$ cat src/rtl/vz16_pkg.sv
// Shared types and constants for the VZ16 fetch front end.
package vz16_pkg;

  localparam logic [15:0] VZ16_RESET_PC = 16'h0000;

  // Instruction word layout: opcode [3:0], Rn [7:4], R1 [11:8], R2 [15:12].
  typedef struct packed {
    logic [15:0] inst;
    logic [15:0] pc;
  } fetch_entry_t;

  typedef enum logic [1:0] {
    IDLE,
    FETCH,
    FLUSH
  } fetch_state_e;

endpackage

$ cat src/rtl/vz16_sync_fifo.sv
// Small synchronous in-order queue with flush; DEPTH must be a power of 2.
module vz16_sync_fifo #(
  parameter type         T     = logic,
  parameter int unsigned DEPTH = 4,
  localparam int unsigned CW   = $clog2(DEPTH + 1)
) (
  input  logic          clk,
  input  logic          rst_n,
  input  logic          flush,
  input  logic          push,
  input  T              wdata,
  input  logic          pop,
  output T              rdata,
  output logic [CW-1:0] count,
  output logic          empty,
  output logic          full
);

  localparam int unsigned PW = $clog2(DEPTH);

  T              mem_q [DEPTH];
  logic [PW-1:0] wptr_q, rptr_q;
  logic [CW-1:0] count_q;
  logic          do_push, do_pop;

  // Accepted push/pop; a push into a full queue is only taken alongside a pop.
  always_comb begin
    do_pop  = pop && (count_q != '0);
    do_push = push && ((count_q != CW'(DEPTH)) || do_pop);
  end

  // Pointer and occupancy state; flush wins over everything else.
  always_ff @(posedge clk or negedge rst_n) begin
    if (!rst_n) begin
      wptr_q  <= '0;
      rptr_q  <= '0;
      count_q <= '0;
    end else if (flush) begin
      wptr_q  <= '0;
      rptr_q  <= '0;
      count_q <= '0;
    end else begin
      if (do_push) wptr_q <= wptr_q + 1'b1;
      if (do_pop)  rptr_q <= rptr_q + 1'b1;
      case ({do_push, do_pop})
        2'b10:   count_q <= count_q + 1'b1;
        2'b01:   count_q <= count_q - 1'b1;
        default: count_q <= count_q;
      endcase
    end
  end

  // Entry storage; contents are don't-care while unoccupied, so no reset.
  always_ff @(posedge clk) begin
    if (!flush && do_push) mem_q[wptr_q] <= wdata;
  end

  // Head and status outputs.
  always_comb begin
    rdata = mem_q[rptr_q];
    count = count_q;
    empty = (count_q == '0);
    full  = (count_q == CW'(DEPTH));
  end

endmodule

$ cat src/rtl/vz16_fetch_unit.sv
// VZ16 instruction fetch: sequential address generation, credit-limited
// request issue, in-order response queue and redirect flush.
module vz16_fetch_unit
  import vz16_pkg::*;
#(
  parameter int unsigned DEPTH    = 4,
  parameter logic [15:0] RESET_PC = VZ16_RESET_PC
) (
  input  logic        clk,
  input  logic        rst_n,
  output logic        imem_req,
  output logic [15:0] imem_addr,
  input  logic        imem_gnt,
  input  logic        imem_rvalid,
  input  logic [15:0] imem_rdata,
  input  logic        redirect_valid,
  input  logic [15:0] redirect_pc,
  output logic        dec_valid,
  input  logic        dec_ready,
  output logic [15:0] dec_inst,
  output logic [15:0] dec_pc
);

  localparam int unsigned CW = $clog2(DEPTH + 1);

  fetch_state_e  state_q;
  logic [15:0]   fetch_pc_q;
  logic [15:0]   resp_pc_q;    // address of the next response that will be kept
  logic [CW-1:0] outstanding_q;
  logic [CW-1:0] drop_q;       // stale responses still to be discarded

  logic [CW-1:0] count;
  logic          fifo_empty, fifo_full;
  fetch_entry_t  push_entry, head_entry;

  logic [CW:0]   credit_used;
  logic          grant, dropping, rsp_live, push, pop;
  logic [CW-1:0] drop_next, redir_drop;

  // Handshake decode and credit check.
  always_comb begin
    credit_used = {1'b0, count} + {1'b0, outstanding_q};
    imem_req    = (state_q == FETCH) && !redirect_valid && (credit_used < (CW + 1)'(DEPTH));
    grant       = imem_req && imem_gnt;
    dropping    = (drop_q != '0);
    rsp_live    = imem_rvalid && !dropping;
    push        = rsp_live && !redirect_valid;
    dec_valid   = !fifo_empty && !redirect_valid;
    pop         = dec_valid && dec_ready;
    push_entry  = '{inst: imem_rdata, pc: resp_pc_q};
    drop_next   = drop_q;
    if (imem_rvalid && dropping) drop_next = drop_q - 1'b1;
    // Outside FLUSH drop_q is 0 and inside it outstanding_q is 0, so this
    // sum never exceeds DEPTH; a response arriving now is itself dropped.
    redir_drop  = drop_q + outstanding_q - {{(CW - 1){1'b0}}, imem_rvalid};
  end

  // Fetch FSM with PC, shadow response PC and in-flight/drop counters.
  always_ff @(posedge clk or negedge rst_n) begin
    if (!rst_n) begin
      state_q       <= IDLE;
      fetch_pc_q    <= RESET_PC;
      resp_pc_q     <= RESET_PC;
      outstanding_q <= '0;
      drop_q        <= '0;
    end else if (redirect_valid) begin
      fetch_pc_q    <= redirect_pc;
      resp_pc_q     <= redirect_pc;
      outstanding_q <= '0;
      drop_q        <= redir_drop;
      state_q       <= (redir_drop != '0) ? FLUSH : FETCH;
    end else begin
      if (grant) fetch_pc_q <= fetch_pc_q + 1'b1;
      if (push)  resp_pc_q  <= resp_pc_q + 1'b1;
      case ({grant, rsp_live})
        2'b10:   outstanding_q <= outstanding_q + 1'b1;
        2'b01:   outstanding_q <= outstanding_q - 1'b1;
        default: outstanding_q <= outstanding_q;
      endcase
      drop_q <= drop_next;
      case (state_q)
        IDLE:    state_q <= FETCH;
        FETCH:   state_q <= FETCH;
        FLUSH:   state_q <= (drop_next == '0) ? FETCH : FLUSH;
        default: state_q <= IDLE;
      endcase
    end
  end

  vz16_sync_fifo #(
    .T     (fetch_entry_t),
    .DEPTH (DEPTH)
  ) u_fifo (
    .clk   (clk),
    .rst_n (rst_n),
    .flush (redirect_valid),
    .push  (push),
    .wdata (push_entry),
    .pop   (pop),
    .rdata (head_entry),
    .count (count),
    .empty (fifo_empty),
    .full  (fifo_full)
  );

  // Decoder-facing outputs, forced to zero while the queue is empty.
  always_comb begin
    imem_addr = fetch_pc_q;
    dec_inst  = fifo_empty ? 16'h0000 : head_entry.inst;
    dec_pc    = fifo_empty ? 16'h0000 : head_entry.pc;
  end

  // Memory must never return more responses than were granted.
  rvalid_has_owner: assert property (@(posedge clk) disable iff (!rst_n)
    imem_rvalid |-> ((outstanding_q != '0) || (drop_q != '0)));

  // The credit rule makes a push into a full queue without a pop impossible.
  no_overflow: assert property (@(posedge clk) disable iff (!rst_n)
    push |-> (!fifo_full || pop));

endmodule
$ cat config.mk
export PLATFORM = ihp-sg13g2
export DESIGN_NAME = vz16_fetch_unit
export DESIGN_NICKNAME = d
export VERILOG_FILES = /design/src/rtl/vz16_pkg.sv /design/src/rtl/vz16_sync_fifo.sv /design/src/rtl/vz16_fetch_unit.sv
export SDC_FILE = /design/constraint.sdc
export NUM_CORES = 1
export LEC_CHECK = 0
export ABC_AREA = 1
export ABC_CLOCK_PERIOD_IN_PS = 2000
export BUFFER_PORTS_ARGS = -buffer_cell sg13g2_buf_4
export CAP_MARGIN = 20
export CELL_PAD_IN_SITES_DETAIL_PLACEMENT = 0
export CELL_PAD_IN_SITES_GLOBAL_PLACEMENT = 1
export CORE_MARGIN = 25
export CORE_UTILIZATION = 47
export CTS_BUF_LIST = sg13g2_buf_8 sg13g2_buf_16
export DETAILED_ROUTE_END_ITERATION = 16
export GPL_ROUTABILITY_DRIVEN = 0
export PLACE_DENSITY = 0.8
export SLEW_MARGIN = 15
export SYNTH_ARGS = -nofsm -noshare
export SYNTH_HDL_FRONTEND = slang
export SYNTH_SLANG_ARGS = --single-unit
$ cat constraint.sdc
create_clock -name clk -period 2 [get_ports clk]
set_input_delay 0.3 -clock clk [delete_from_list [all_inputs] [get_ports clk]]
set_output_delay 0.3 -clock clk [all_outputs]
set_load 0.01 [all_outputs]
== Word-level counts from Yosys, hierarchy flattened ==
Memories as Yosys holds them, arrays and structs flattened.
Cells that the tools add are included.

* Reduce and logical (&&, ||, !) cells: 28
* Equality and inequality tests: 7
* $add $sub $neg: 12
* Magnitude comparators: 1
* Multiplexer cells: 22

{| class="wikitable"
|+ Operators with widths
! kind !! count
|-
| 16-bit 2-to-1 mux || 6
|-
| 16-bit by 1-bit adder with 16-bit output (second input constant) || 2
|-
| 3-bit nonzero test || 5
|-
| 2-bit 2-to-1 mux || 7
|-
| 3-bit 2-to-1 mux || 4
|-
| 3-bit case mux with 2 select lines || 2
|-
| 1-bit logical AND || 11
|-
| 3-bit by 1-bit subtractor with 3-bit output (second input constant) || 3
|-
| 2-bit nonzero test || 4
|-
| 3-bit by 1-bit adder with 3-bit output (second input constant) || 2
|-
| 2-bit by 1-bit equality test with 1-bit output (second input constant) || 3
|-
| 2-bit equality test (second input constant) || 3
|-
| 3-bit logical NOT || 2
|-
| 2-bit by 1-bit adder with 2-bit output (second input constant) || 2
|-
| 3-bit by 3-bit adder with 4-bit output || 1
|-
| 4-bit by 3-bit less-than comparator with 1-bit output (second input constant) || 1
|-
| 2-bit case mux with 2 select lines || 1
|-
| 3-bit adder || 1
|-
| 1-bit logical NOT || 3
|-
| 3-bit inequality test (second input constant) || 1
|-
| 3-bit by 1-bit subtractor with 3-bit output || 1
|-
| 2-bit logical NOT || 1
|-
| 1-bit 2-to-1 mux || 2
|-
| 2-bit OR reduction || 1
|-
| 1-bit logical OR || 1
|}

* Bits in writable memories: 128
* Output and inout bits: 50
* Memories: 1
* Word-level logic and storage cells: 79
* Input port bits: 38
* Register bits: 47

{| class="wikitable"
|+ Memory list
! memory !! depth !! bits a word !! read ports !! clocked after memory_dff !! write ports !! line !! source
|-
| u_fifo.mem_q || 4 || 32 || 1 || 0 || 1 || vz16_sync_fifo.sv:21 || <nowiki>T mem_q [DEPTH];</nowiki>
|}

== Logic depth before layout (Yosys ltp) ==
Gate-level depths: netlist of run 1.

* Word-level depth: 10
* Gate-level depth with buffers: 13
* Depth with buffers taken out: 13

== Cells and area by module ==
Synthesis of run 1 repeated with hierarchy kept, for this count alone.

* Cells, all modules: 1,023
* Area, all modules: 16,418.7 um^2

{| class="wikitable"
|+ Modules (own cells, without submodules)
! module !! times used !! area an instance (um^2) !! sequential area each (um^2) !! cells each
|-
| vz16_sync_fifo || 1 || 11,803.3 || 6,613.5 || 686
|-
| vz16_fetch_unit || 1 || 4,615.4 || 1,959.6 || 337
|}

== Least setup slack after synthesis of run 1 ==
OpenSTA, ideal clock, no wires.

* Kind: in2reg
* Start: in redirect_valid
* End: reg outstanding_q[2]
* Required time: 1,876 ps
* Buffers on the path: 2
* Arrival time: 1,359 ps
* Stages on the path: 13
* Library setup time: 124 ps
* Slack: 517 ps
* Path through: buf_2 -> inv_2 -> nand3_1 -> nor4_1 -> nand3_1 -> buf_2 -> nand2_1 -> xnor2_1 -> nand2_1 -> nand2b_1 -> nand2b_1 -> nand3_1 -> o21ai_1

* Word-level cells in the longest chain between the ends: 7
* Elaborated cells on any way between the ends: 9
* Classes of those cells: eq/ne: 2; mux: 2; reduce/logical: 5

{| class="wikitable"
|+ Ends and longest elaborated chain
! what !! line !! source
|-
| start: declaration || vz16_fetch_unit.sv:16 || <nowiki>input logic redirect_valid,</nowiki>
|-
| 1-bit logical NOT || vz16_fetch_unit.sv:43 || <nowiki>imem_req = (state_q == FETCH) && !redirect_valid && (credit_used < (CW + 1)'(DEPTH));</nowiki>
|-
| 1-bit logical AND (2 in series) || vz16_fetch_unit.sv:43 ||
|-
| 1-bit logical AND || vz16_fetch_unit.sv:44 || <nowiki>grant = imem_req && imem_gnt;</nowiki>
|-
| 2-bit by 1-bit equality test with 1-bit output or 2-bit equality test (tied branches) || vz16_fetch_unit.sv:75 || <nowiki>case ({grant, rsp_live})</nowiki>
|-
| 3-bit case mux with 2 select lines || vz16_fetch_unit.sv:75 ||
|-
| 3-bit 2-to-1 mux || vz16_fetch_unit.sv:66 || <nowiki>end else if (redirect_valid) begin</nowiki>
|-
| end signal: assignment || vz16_fetch_unit.sv:76 || <nowiki>2'b10: outstanding_q <= outstanding_q + 1'b1;</nowiki>
|-
| end signal: assignment || vz16_fetch_unit.sv:77 || <nowiki>2'b01: outstanding_q <= outstanding_q - 1'b1;</nowiki>
|-
| end signal: assignment || vz16_fetch_unit.sv:78 || <nowiki>default: outstanding_q <= outstanding_q;</nowiki>
|-
| end: declaration || vz16_fetch_unit.sv:29 || <nowiki>logic [CW-1:0] outstanding_q;</nowiki>
|}

Several ways; a longest one is shown, not always the timed one.
A chain may end at the register's enable or synchronous reset.

== Final worst setup path of run 1 ==
* Start: reg u_fifo.rptr_q[1]
* End: out dec_pc[8]

* Word-level cells in the longest chain between the ends: 2

{| class="wikitable"
|+ Ends and longest elaborated chain
! what !! line !! source
|-
| start: declaration || vz16_sync_fifo.sv:22 || <nowiki>logic [PW-1:0] wptr_q, rptr_q;</nowiki>
|-
| start signal: assignment || vz16_sync_fifo.sv:44 || <nowiki>if (do_pop) rptr_q <= rptr_q + 1'b1;</nowiki>
|-
| memory 4 x 32 bit || -- ||
|-
| 16-bit 2-to-1 mux || vz16_fetch_unit.sv:110 || <nowiki>dec_pc = fifo_empty ? 16'h0000 : head_entry.pc;</nowiki>
|-
| end: declaration || vz16_fetch_unit.sv:21 || <nowiki>output logic [15:0] dec_pc</nowiki>
|}

No other way between the ends.

==> impl_metrics.yaml, run 1 <==
flow_run:
  drv.max_cap_violation_count: 0
clocking:
  cts.hold.buffers_added: 0
  clk_transition_reported_paths_ns: 0.03
  cts_tree: "built"
  worstSkewPairLatency_ns: 0.37
  numCtsBuffers: 49
  numClockSinks: 175
  htreeDepth: 5
  cts-root-buf: "sg13g2_buf_8"
  clock_path_buffers: 3
timing:
  worst_slew_pin_slew_ns: 0.354
  rsz_0062_raised_after_global_routing: "false"
  holdWs_ns: 0.115
  timing.slew.headroom_pct: 85.9
  shortest_period_the_worst_path_allows_ns: 1.81
  timing_hold_violations_final: 0
  setup_viol_count_final: 0
  fanout_violations: 1
  timing.fmax_mhz: 553
  drv_slew: 0
  finClkSkew_ns: 0.00563
  timing.final.crit_share_pct: 90.4
  totalNegativeSetupSlack_ns: 0
floorplanning:
  design.die.area_um2: 54700
  dieWidth_um: 234
  fp.dieH_um: 234
  start_util_pct: 47.8
  num_io_pins: 88
  num_tap_cells: 0
  floorplan.rows: 48
  design.core.area_um2: 33300
global_route:
  global_route_wire_length_before_repair_mm: 47.5
  antenna_found_initial: 0
  grt_pass1_vias: 7708
  grt_usage_pct: 7.31
  grt.overflow.total: 0
  grt_start_max_net_pins: 17
run_status:
  result_of_the_run: "finished with violations"
  violations: "fanout limit"
power:
  cellLeakagePower_nw: 946
  seqPwrFrac_pct: 48.3
  combPwrFrac_pct: 24.0
  irDropWorstVdd_mv: 17.0
  power_switching_w: 0.00311
  power.density_cell_area_nw_per_um2: 635
  power_frac_clock_pct: 27.8
  p_sw_share_pct: 24.5
  power_report.internal_total_w: 0.00960
final_layout:
  insertedDiodeCount: 0
  seqCellArea_um2: 8570
  multi_input_comb_area_um2: 6200
  fin_nets: 1405
  drive_gt1_share_pct: 12.6
  fillCellCount: 1799
  area.growth.synth_to_final_pct: 26.0
setup_path:
  critPathMaxFanout: 8
  worstReg2RegStart: "resp_pc_q[1]$_DFFE_PN0P_"
  critical_path_source_type: "flop"
  criticalPathCategory: "reg2out"
  cp_data_required_time_ns: 1.70
  crit_end_element: "primary output"
  critical_path.cell_chain: "inv_1 > buf_1 > buf_1 > nand3_1 > a21oi_1 > buf_4"
  worst_path_cell_with_the_longest_stage_delay: "sg13g2_buf_1"
  cp-startpoint: "u_fifo.rptr_q[1]$_DFFE_PN0P_"
  cp_data_arrival_time_ns: 1.51
  reg2reg_slack_ns: 0.31
  worst_path_dominant_cell_family: "buffers and inverters"
  cp_common_cell: "sg13g2_buf_1"
  worstRegToRegCells: 12
  crit-reg2reg-capture: "resp_pc_q[15]$_DFFE_PN0P_"
  worst_path_largest_cell_delay_ns: 0.22
  cp_num_buf_inv: 4
placed_design:
  dp_hpwl_mm: 23.0
  buffer_ports.inserted: 87
logic_synthesis:
  synth_seq_cells: 175
  number_of_warnings_issued_by_yosys: 1
  yosys.cell_count.top_type: "sg13g2_dfrbpq_1"
  synth.top_cell.area_share_pct: 54.0
  ranking_of_synthesized_cells_by_instance_count: "sg13g2_dfrbpq_1, sg13g2_o21ai_1, sg13g2_nand2_1"
  synth_sequential_area_ratio_pct: 54.0
  top_post_synthesis_cells_by_area: "sg13g2_dfrbpq_1, sg13g2_o21ai_1, sg13g2_a21oi_1, sg13g2_nand2_1, sg13g2_nand2b_1"
  postSynthCellCount: 1052
  yosys.area.top_type: "sg13g2_dfrbpq_1"
  syn_area_um2: 15900
  postSynth.topFlopCell: "sg13g2_dfrbpq_1"
  postSynthAreaPerCell_um2: 15.1
  yosysUniqueCellTypes: 31
detailed_routing:
  ant_nets: 0
  avgViaCountPerCell: 5.47
  route.final.wire_length_mm: 30.1
  metal3RoutedLength_mm: 13.9
  post-route-drc-count: 0
  route.vias.total: 7545
  route.layer.metal2.wl_mm: 15.8
  drt_pre_antenna_iters: 4
  route.metal4.wl_um: 352
  route.detailed.wl_per_inst_um: 21.8
  detail_route.iter0.violations: 365
min_path:
  min-delay-path-class: "in2async"
## metrics by stage
step           instances  area, um2  utilization, %  worst slack (ns)  power (W)
2_1_floorplan       1179      16800               -             0.517    0.00795
3_3_place_gp        1316      18400            55.4             0.183    0.00920
3_5_place_dp        1316      18400            55.4             0.136    0.00922
4_1_cts             1380      20000            60.2           0.00711     0.0128
5_1_grt             1380      20000            60.2            0.0220     0.0134
6_report            1380      20000            60.2             0.192     0.0127
## kinds of logic (layout without fill, tap and decap cells)
| family | count (synthesis) | in the layout | synth area share [%] |
|---|---|---|---|
| and+or+nand+nor | 383 | 383 | 20.1 |
| AOI/OAI and AO/OA | 304 | 304 | 17.7 |
| buffers and inverters | 176 | 377 | 6.99 |
| DFF | 175 | 175 | 54.0 |
| xor gates and xnor gates | 12 | 12 | 1.10 |
| other | 1 | 128 | 0.0457 |
| muxes | 1 | 1 | 0.114 |
## metal layers
layer / vias to the layer above / track usage, % / part of all wire (%)
Metal5: - / 0 / 0.030
Metal4: 2 / 0 / 1.2
Metal3: 71 / 12.5 / 46
Metal2: 3354 / 17.3 / 53
Metal1: 4118 / - / -
## cell usage in the layout, fill, tap and decap left out, drive strengths merged
cell    instances
or2             1
mux2            1
a21o            1
nand4           2
nand2         162
buf           249
nor3           10
dfrbpq        175
nand2b         70
nand3b          2
xnor2           9
o21ai         155
xor2            3
and3            3
nor2           60
tiehi         128
nor2b           4
a21oi         126
a22oi          22
inv           128
nor4            2
nand3          64
and2            3
## repair_timing
item                                   CTS  global route
setup buffers                            0             0
setup endpoints to repair                1            22
resized for setup                        1             6
endpoints found under the hold margin    0             0
## flip-flops by register name, indices dropped and copies added, names as in the netlist
register / cells
resp_pc_q: 16
drop_q: 3
u_fifo.count: 3
u_fifo.rptr_q: 2
imem_addr: 16
state_q: 2
u_fifo.wptr_q: 2
outstanding_q: 3
u_fifo.mem_q: 128
## power by group through the flow
| stage | Sequential, W | Clock, W | Combinational, W |
|---|---|---|---|
| after floorplan | 0.00609 | 0 | 0.00187 |
| after global placement | 0.00617 | 0 | 0.00303 |
| after detailed placement | 0.00618 | 0 | 0.00305 |
| after CTS | 0.00614 | 0.00359 | 0.00307 |
| after global routing | 0.00620 | 0.00375 | 0.00343 |
| final | 0.00614 | 0.00353 | 0.00305 |
## worst max path at each step
stage	depth (start not counted)	end	slack [ns]
finish	6	dec_pc[8]	0.19
global route	8	dec_inst[12]	0.02
CTS	8	dec_inst[12]	0.007
detailed placement	13	u_fifo.mem_q[3][2]$_DFFE_PP_	0.14
global placement	13	u_fifo.mem_q[0][26]$_DFFE_PP_	0.18
floorplan	13	outstanding_q[2]$_DFFE_PN0P_	0.52
## layout make-up
cell class | count | share of cell area, %
multi-input combinational | 700 | 31.0
inverter | 113 | 3.13
clock buffer | 49 | 7.51
clock inverter | 15 | 0.408
timing repair buffer | 200 | 10.5
tie | 128 | 4.64
sequential | 175 | 42.8
Power figures use the tool's default switching activity.
==> inputs of run 2 (changes only) <==
==> constraint.sdc (replaced) <==
create_clock -name clk -period 2 [get_ports clk]
set_input_delay 0.1 -clock clk [delete_from_list [all_inputs] [get_ports clk]]
set_output_delay 0.1 -clock clk [all_outputs]
set_load 0.01 [all_outputs]
==> run 2 against run 1 <==
  * The run still ends with fanout limit unresolved
  * Wire length increased by 3.9%
  * Die area unchanged
  * Combinational power about the same
  * Clock-buffer cell count unchanged
==> impl_metrics.yaml, run 2 (synthesized netlist as in run 1, its figures left out) <==
floorplanning:
  start_util_pct: 47.8
  fp.dieH_um: 234
  floorplan.rows: 48
  num_io_pins: 88
  design.die.area_um2: 54700
  dieWidth_um: 234
  design.core.area_um2: 33300
  num_tap_cells: 0
min_path:
  min-delay-path-class: "in2reg"
  hold_path_startpoint: "imem_rvalid"
power:
  irDropWorstVdd_mv: 7.60
  combPwrFrac_pct: 24.0
  seqPwrFrac_pct: 48.1
  power_frac_clock_pct: 27.9
  report.power.total_w: 0.0127
  p_sw_share_pct: 24.6
  power.density_cell_area_nw_per_um2: 620
  power_report.internal_total_w: 0.00960
  power_switching_w: 0.00314
  cellLeakagePower_nw: 922
setup_path:
  criticalPathCategory: "reg2reg"
  reg2reg_slack_ns: 0.21
  worst_path_dominant_cell_family: "simple AND/OR/NAND/NOR gates"
  cp_data_required_time_ns: 2.24
  worst_path_cell_with_the_longest_stage_delay: "sg13g2_buf_1"
  worst_path_largest_cell_delay_ns: 0.23
  critPathMaxFanout: 8
  cp_data_arrival_time_ns: 2.02
  cp-startpoint: "u_fifo.count[0]$_DFFE_PN0P_"
  cp_num_buf_inv: 4
  crit_end_element: "flop"
  critical_path.cell_chain: "nor2_1 > inv_1 > nor2_2 > nor2_1 > nand2_1 > nand3_1 > nand2_2 > inv_2 > nand3_1 > buf_1 > buf_1 > nand2_1 > o21ai_1"
  critical_path_source_type: "flop"
  worstReg2RegStart: "u_fifo.count[0]$_DFFE_PN0P_"
clocking:
  post_cts_resize_count: 0
  worstSkewPairLatency_ns: 0.37
  buffers_inserted_during_post_cts_setup_optimization: 0
  cts_tree: "built"
  numClockSinks: 175
  clk_transition_reported_paths_ns: 0.03
  cts.hold.buffers_added: 36
  cts-root-buf: "sg13g2_buf_8"
  numCtsBuffers: 49
  htreeDepth: 5
  clock_path_buffers: 3
timing:
  holdWs_ns: 0.124
  drv_slew: 0
  worst_slew_pin_slew_ns: 0.252
  totalNegativeSetupSlack_ns: 0
  timing_hold_violations_final: 0
  fanout_violations: 1
  rsz_0062_raised_after_global_routing: "false"
  timing.fmax_mhz: 560
  finClkSkew_ns: 0.00608
  timing.slew.headroom_pct: 90.0
  setup_viol_count_final: 0
  timing.final.crit_share_pct: 89.3
  shortest_period_the_worst_path_allows_ns: 1.79
detailed_routing:
  metal3RoutedLength_mm: 13.8
  route.detailed.wl_per_inst_um: 22.1
  route.final.wire_length_mm: 31.2
  detail_route.iter0.violations: 366
  post-route-drc-count: 0
  route.metal4.wl_um: 690
  route.layer.metal2.wl_mm: 16.7
  drt_pre_antenna_iters: 4
  ant_nets: 0
  route.vias.total: 7685
  avgViaCountPerCell: 5.45
placed_design:
  dp_hpwl_mm: 23.5
  buffer_ports.inserted: 87
final_layout:
  layout.cells.most_common: "sg13g2_dfrbpq_1"
  postLayoutCoreUtil_pct: 61.8
  fin_nets: 1435
  drive_gt1_share_pct: 12.0
  insertedDiodeCount: 0
  largest_reg_flops: 128
  area.growth.synth_to_final_pct: 29.3
  largest_register: "u_fifo.mem_q"
  final_cell_mix: "sg13g2_dfrbpq_1, sg13g2_o21ai_1, sg13g2_nand2_1, sg13g2_tiehi, sg13g2_a21oi_1"
global_route:
  global_route_wire_length_before_repair_mm: 49.8
  grt_start_max_net_pins: 17
  grt_usage_pct: 7.68
  grt.overflow.total: 0
  grt_pass1_vias: 7881
  antenna_found_initial: 0
flow_run:
  drv.max_cap_violation_count: 0
run_status:
  result_of_the_run: "finished with violations"
  violations: "fanout limit"
[run 2: changes by cell type in the layout (fill, tap and decap cells not counted), sizes merged]
cell	delta
dlygate4sd3	+36
buf	-6
[run 2: per-stage QoR]
stage,setup WS [ns],area [um2],std cells
final,0.214,20500,1410
after global routing,0.0133,20500,1410
after CTS,0.167,20500,1410
after detailed placement,0.173,18400,1310
after global placement,0.188,18400,1310
after floorplan,0.593,16800,1179
[run 2: path summary, 6_finish.rpt]
check / end / cells past startpoint
max: u_fifo.mem_q[0][25]$_DFFE_PP_ / 13
min reg2reg: u_fifo.mem_q[1][4]$_DFFE_PP_ / 2
max in group asynchronous: outstanding_q[1]$_DFFE_PN0P_ / 4
min in group asynchronous: imem_addr[9]$_DFFE_PN0P_ / 2
min: state_q[0]$_DFF_PN0_ / 7
max reg2reg: u_fifo.mem_q[0][25]$_DFFE_PP_ / 13
[run 2: final cells by class]
cell class / instances / area (um2)
Multi-Input combinational cell: 700 / 6200
Clock buffer: 49 / 1500
Inverter: 113 / 626
Fill cell: 1773 / 12700
Timing Repair Buffer: 230 / 2630
Clock inverter: 15 / 81.6
Sequential cell: 175 / 8570
Tie cell: 128 / 929
[run 2: power by group through the flow]
stage	sequential, W	clock [W]	combinational [W]
final	0.00613	0.00355	0.00306
after CTS	0.00613	0.00360	0.00312
after global placement	0.00616	0	0.00302
after detailed placement	0.00617	0	0.00305
after floorplan	0.00609	0	0.00187
after global routing	0.00619	0.00377	0.00347
[run 2: routing by layer]
| layer | track usage [%] | up-vias | share of wire, % |
|---|---|---|---|
| Metal5 | 0 | - | 0 |
| Metal4 | 0.0637 | 0 | 2.2 |
| Metal3 | 12.2 | 80 | 44 |
| Metal2 | 19.2 | 3420 | 54 |
| Metal1 | - | 4185 | - |
[run 2: worst register-to-register path, stage delays in order (launching register included)]
cell and delay [ns]:
sg13g2_dfrbpq_1 0.20, sg13g2_nor2_1 0.08, sg13g2_inv_1 0.08, sg13g2_nor2_2 0.19
sg13g2_nor2_1 0.09, sg13g2_nand2_1 0.11, sg13g2_nand3_1 0.13, sg13g2_nand2_2 0.07
sg13g2_inv_2 0.06, sg13g2_nand3_1 0.07, sg13g2_buf_1 0.22, sg13g2_buf_1 0.23
sg13g2_nand2_1 0.08, sg13g2_o21ai_1 0.05
==> inputs of run 3 (changes only) <==
- BUFFER_PORTS_ARGS: -buffer_cell sg13g2_buf_4 -> -buffer_cell sg13g2_buf_2
==> run 3 against run 2 <==
  * The run still ends with fanout limit unresolved
  * Power down 1.8%
  * Maximum frequency fell by 1.2%
  * Cell count shrank 0.21%
  * Clock-buffer cell count stayed put
  * Highest routed layer unchanged
  * Cell area down 2.3%
  * Hold slack got worse by 0.081 ns
==> impl_metrics.yaml, run 3 (synthesized netlist as in run 1, its figures left out) <==
floorplanning:
  start_util_pct: 47.8
  floorplan.rows: 48
  num_io_pins: 88
  fp.dieH_um: 234
  dieWidth_um: 234
  num_tap_cells: 0
  design.core.area_um2: 33300
  design.die.area_um2: 54700
clocking:
  cts-root-buf: "sg13g2_buf_8"
  htreeDepth: 5
  buffers_inserted_during_post_cts_setup_optimization: 0
  numClockSinks: 175
  numCtsBuffers: 49
  cts_tree: "built"
  clock_path_buffers: 3
  clk_transition_reported_paths_ns: 0.03
  post_cts_resize_count: 0
  worstSkewPairLatency_ns: 0.37
placed_design:
  post-place-cells: 1308
  buffer_ports.inserted: 87
  place_area_um2: 17900
  dpl_worst_slack_ns: 0.326
  dp_hpwl_mm: 23.0
power:
  power_switching_w: 0.00310
  p_sw_share_pct: 24.8
  combPwrFrac_pct: 22.9
  power_frac_clock_pct: 28.2
  power_report.internal_total_w: 0.00941
  power.density_cell_area_nw_per_um2: 624
  cellLeakagePower_nw: 940
  seqPwrFrac_pct: 48.9
  irDropWorstVdd_mv: 11.0
timing:
  totalNegativeSetupSlack_ns: 0
  finClkSkew_ns: 0.00392
  fanout_violations: 1
  setup_viol_count_final: 0
  timing.fmax_mhz: 553
  timing_hold_violations_final: 0
  shortest_period_the_worst_path_allows_ns: 1.81
  timing.slew.headroom_pct: 86.6
  finalWorstSetupSlack_ns: 0.192
  drv_slew: 0
  rsz_0062_raised_after_global_routing: "false"
  worst_slew_pin_slew_ns: 0.337
  timing.final.crit_share_pct: 90.4
min_path:
  min-delay-path-class: "in2reg"
setup_path:
  worst_path_cell_with_the_longest_stage_delay: "sg13g2_buf_1"
  cp_data_arrival_time_ns: 1.71
  critical_path_source_type: "flop"
  critPathMaxFanout: 8
  crit_end_element: "primary output"
  worst_path_largest_cell_delay_ns: 0.23
  criticalPathCategory: "reg2out"
  cp_common_cell: "sg13g2_buf_1"
  critical_path.cell_chain: "nor2_1 > inv_1 > nor2_2 > buf_1 > buf_1 > buf_1 > a21oi_1 > buf_2"
  cp_data_required_time_ns: 1.90
run_status:
  violations: "fanout limit"
  result_of_the_run: "finished with violations"
detailed_routing:
  route.detailed.wl_per_inst_um: 21.6
  ant_nets: 0
  route.vias.total: 7598
  route.final.wire_length_mm: 30.5
  detail_route.iter0.violations: 278
  post-route-drc-count: 0
  drt_pre_antenna_iters: 6
  avgViaCountPerCell: 5.40
final_layout:
  largest_register: "u_fifo.mem_q"
  fillCellCount: 1807
  insertedDiodeCount: 0
  final_cell_mix: "sg13g2_dfrbpq_1, sg13g2_o21ai_1, sg13g2_nand2_1, sg13g2_tiehi, sg13g2_a21oi_1"
  post-route-cell-area_um2: 20100
  layout.cells.most_common: "sg13g2_dfrbpq_1"
  instances_no_fill: 1407
  largest_reg_flops: 128
  drive_gt1_share_pct: 12.2
  fin_nets: 1432
  area.growth.synth_to_final_pct: 26.3
global_route:
  antenna_found_initial: 0
  grt_start_max_net_pins: 17
  grt.overflow.total: 0
  grt_usage_pct: 7.48
  grt_pass1_vias: 7922
  global_route_wire_length_before_repair_mm: 48.9
flow_run:
  drv.max_cap_violation_count: 0
## run 3: critical path: cells and delay by family, from the launching register on
family / cells / cell delay (ns)
AO/OA/AOI/OAI: 1 / 0.10
buffers and inverters: 5 / 0.86
flip-flops: 1 / 0.19
AND/OR/NAND/NOR: 2 / 0.18
## run 3: area by class of cell
type                    count  area [um2]  share of cell area (%)
flip-flops and latches    175        8570                    42.7
multi-input cells         700        6200                    30.9
repair buffers            227        2150                    10.7
clock buffers              49        1500                    7.50
tie cells                 128         929                    4.63
inverters                 113         626                    3.12
clock inverters            15        81.6                   0.407
## run 3: layer usage
metal,global-route usage (%),up-vias,routed length (um)
Metal1,-,4183,-
Metal2,18.2,3338,16300
Metal3,12.3,77,13700
Metal4,0.0478,0,478
Metal5,0,-,0
## run 3: what timing repair did
item / CTS / global route
hold buffers: 35 / 0
endpoints found under the hold margin: 94 / 0
setup endpoints to repair: 0 / 0
## run 3: final timing paths
kind | cells past startpoint | slack (ns) | startpoint | endpoint
max | 8 | 0.19 | u_fifo.count[1]$_DFFE_PN0P_ | dec_pc[8]
min | 4 | 0.04 | imem_gnt | imem_addr[7]$_DFFE_PN0P_
max reg2reg | 10 | 0.32 | imem_addr[1]$_DFFE_PN0P_ | imem_addr[15]$_DFFE_PN0P_
min reg2reg | 2 | 0.28 | u_fifo.mem_q[1][15]$_DFFE_PP_ | u_fifo.mem_q[1][15]$_DFFE_PP_
max in group asynchronous | 4 | 1.14 | rst_n | outstanding_q[0]$_DFFE_PN0P_
min in group asynchronous | 2 | 0.33 | rst_n | imem_addr[8]$_DFFE_PN0P_
## run 3: power groups by stage
stage / Clock, W / Combinational (W) / Sequential, W
after global placement: 0 / 0.00282 / 0.00615
after global routing: 0.00374 / 0.00325 / 0.00618
after floorplan: 0 / 0.00187 / 0.00609
final: 0.00353 / 0.00286 / 0.00612
after CTS: 0.00358 / 0.00291 / 0.00613
after detailed placement: 0 / 0.00284 / 0.00617
## run 3: through the flow
step	hold WS (ns)	total power, W	utilization [%]
2_1_floorplan	0.197	0.00795	-
3_3_place_gp	0.275	0.00897	53.8
3_5_place_dp	0.279	0.00900	53.8
4_1_cts	0.0340	0.0126	60.3
5_1_grt	0.0497	0.0132	60.3
6_report	0.0436	0.0125	60.3
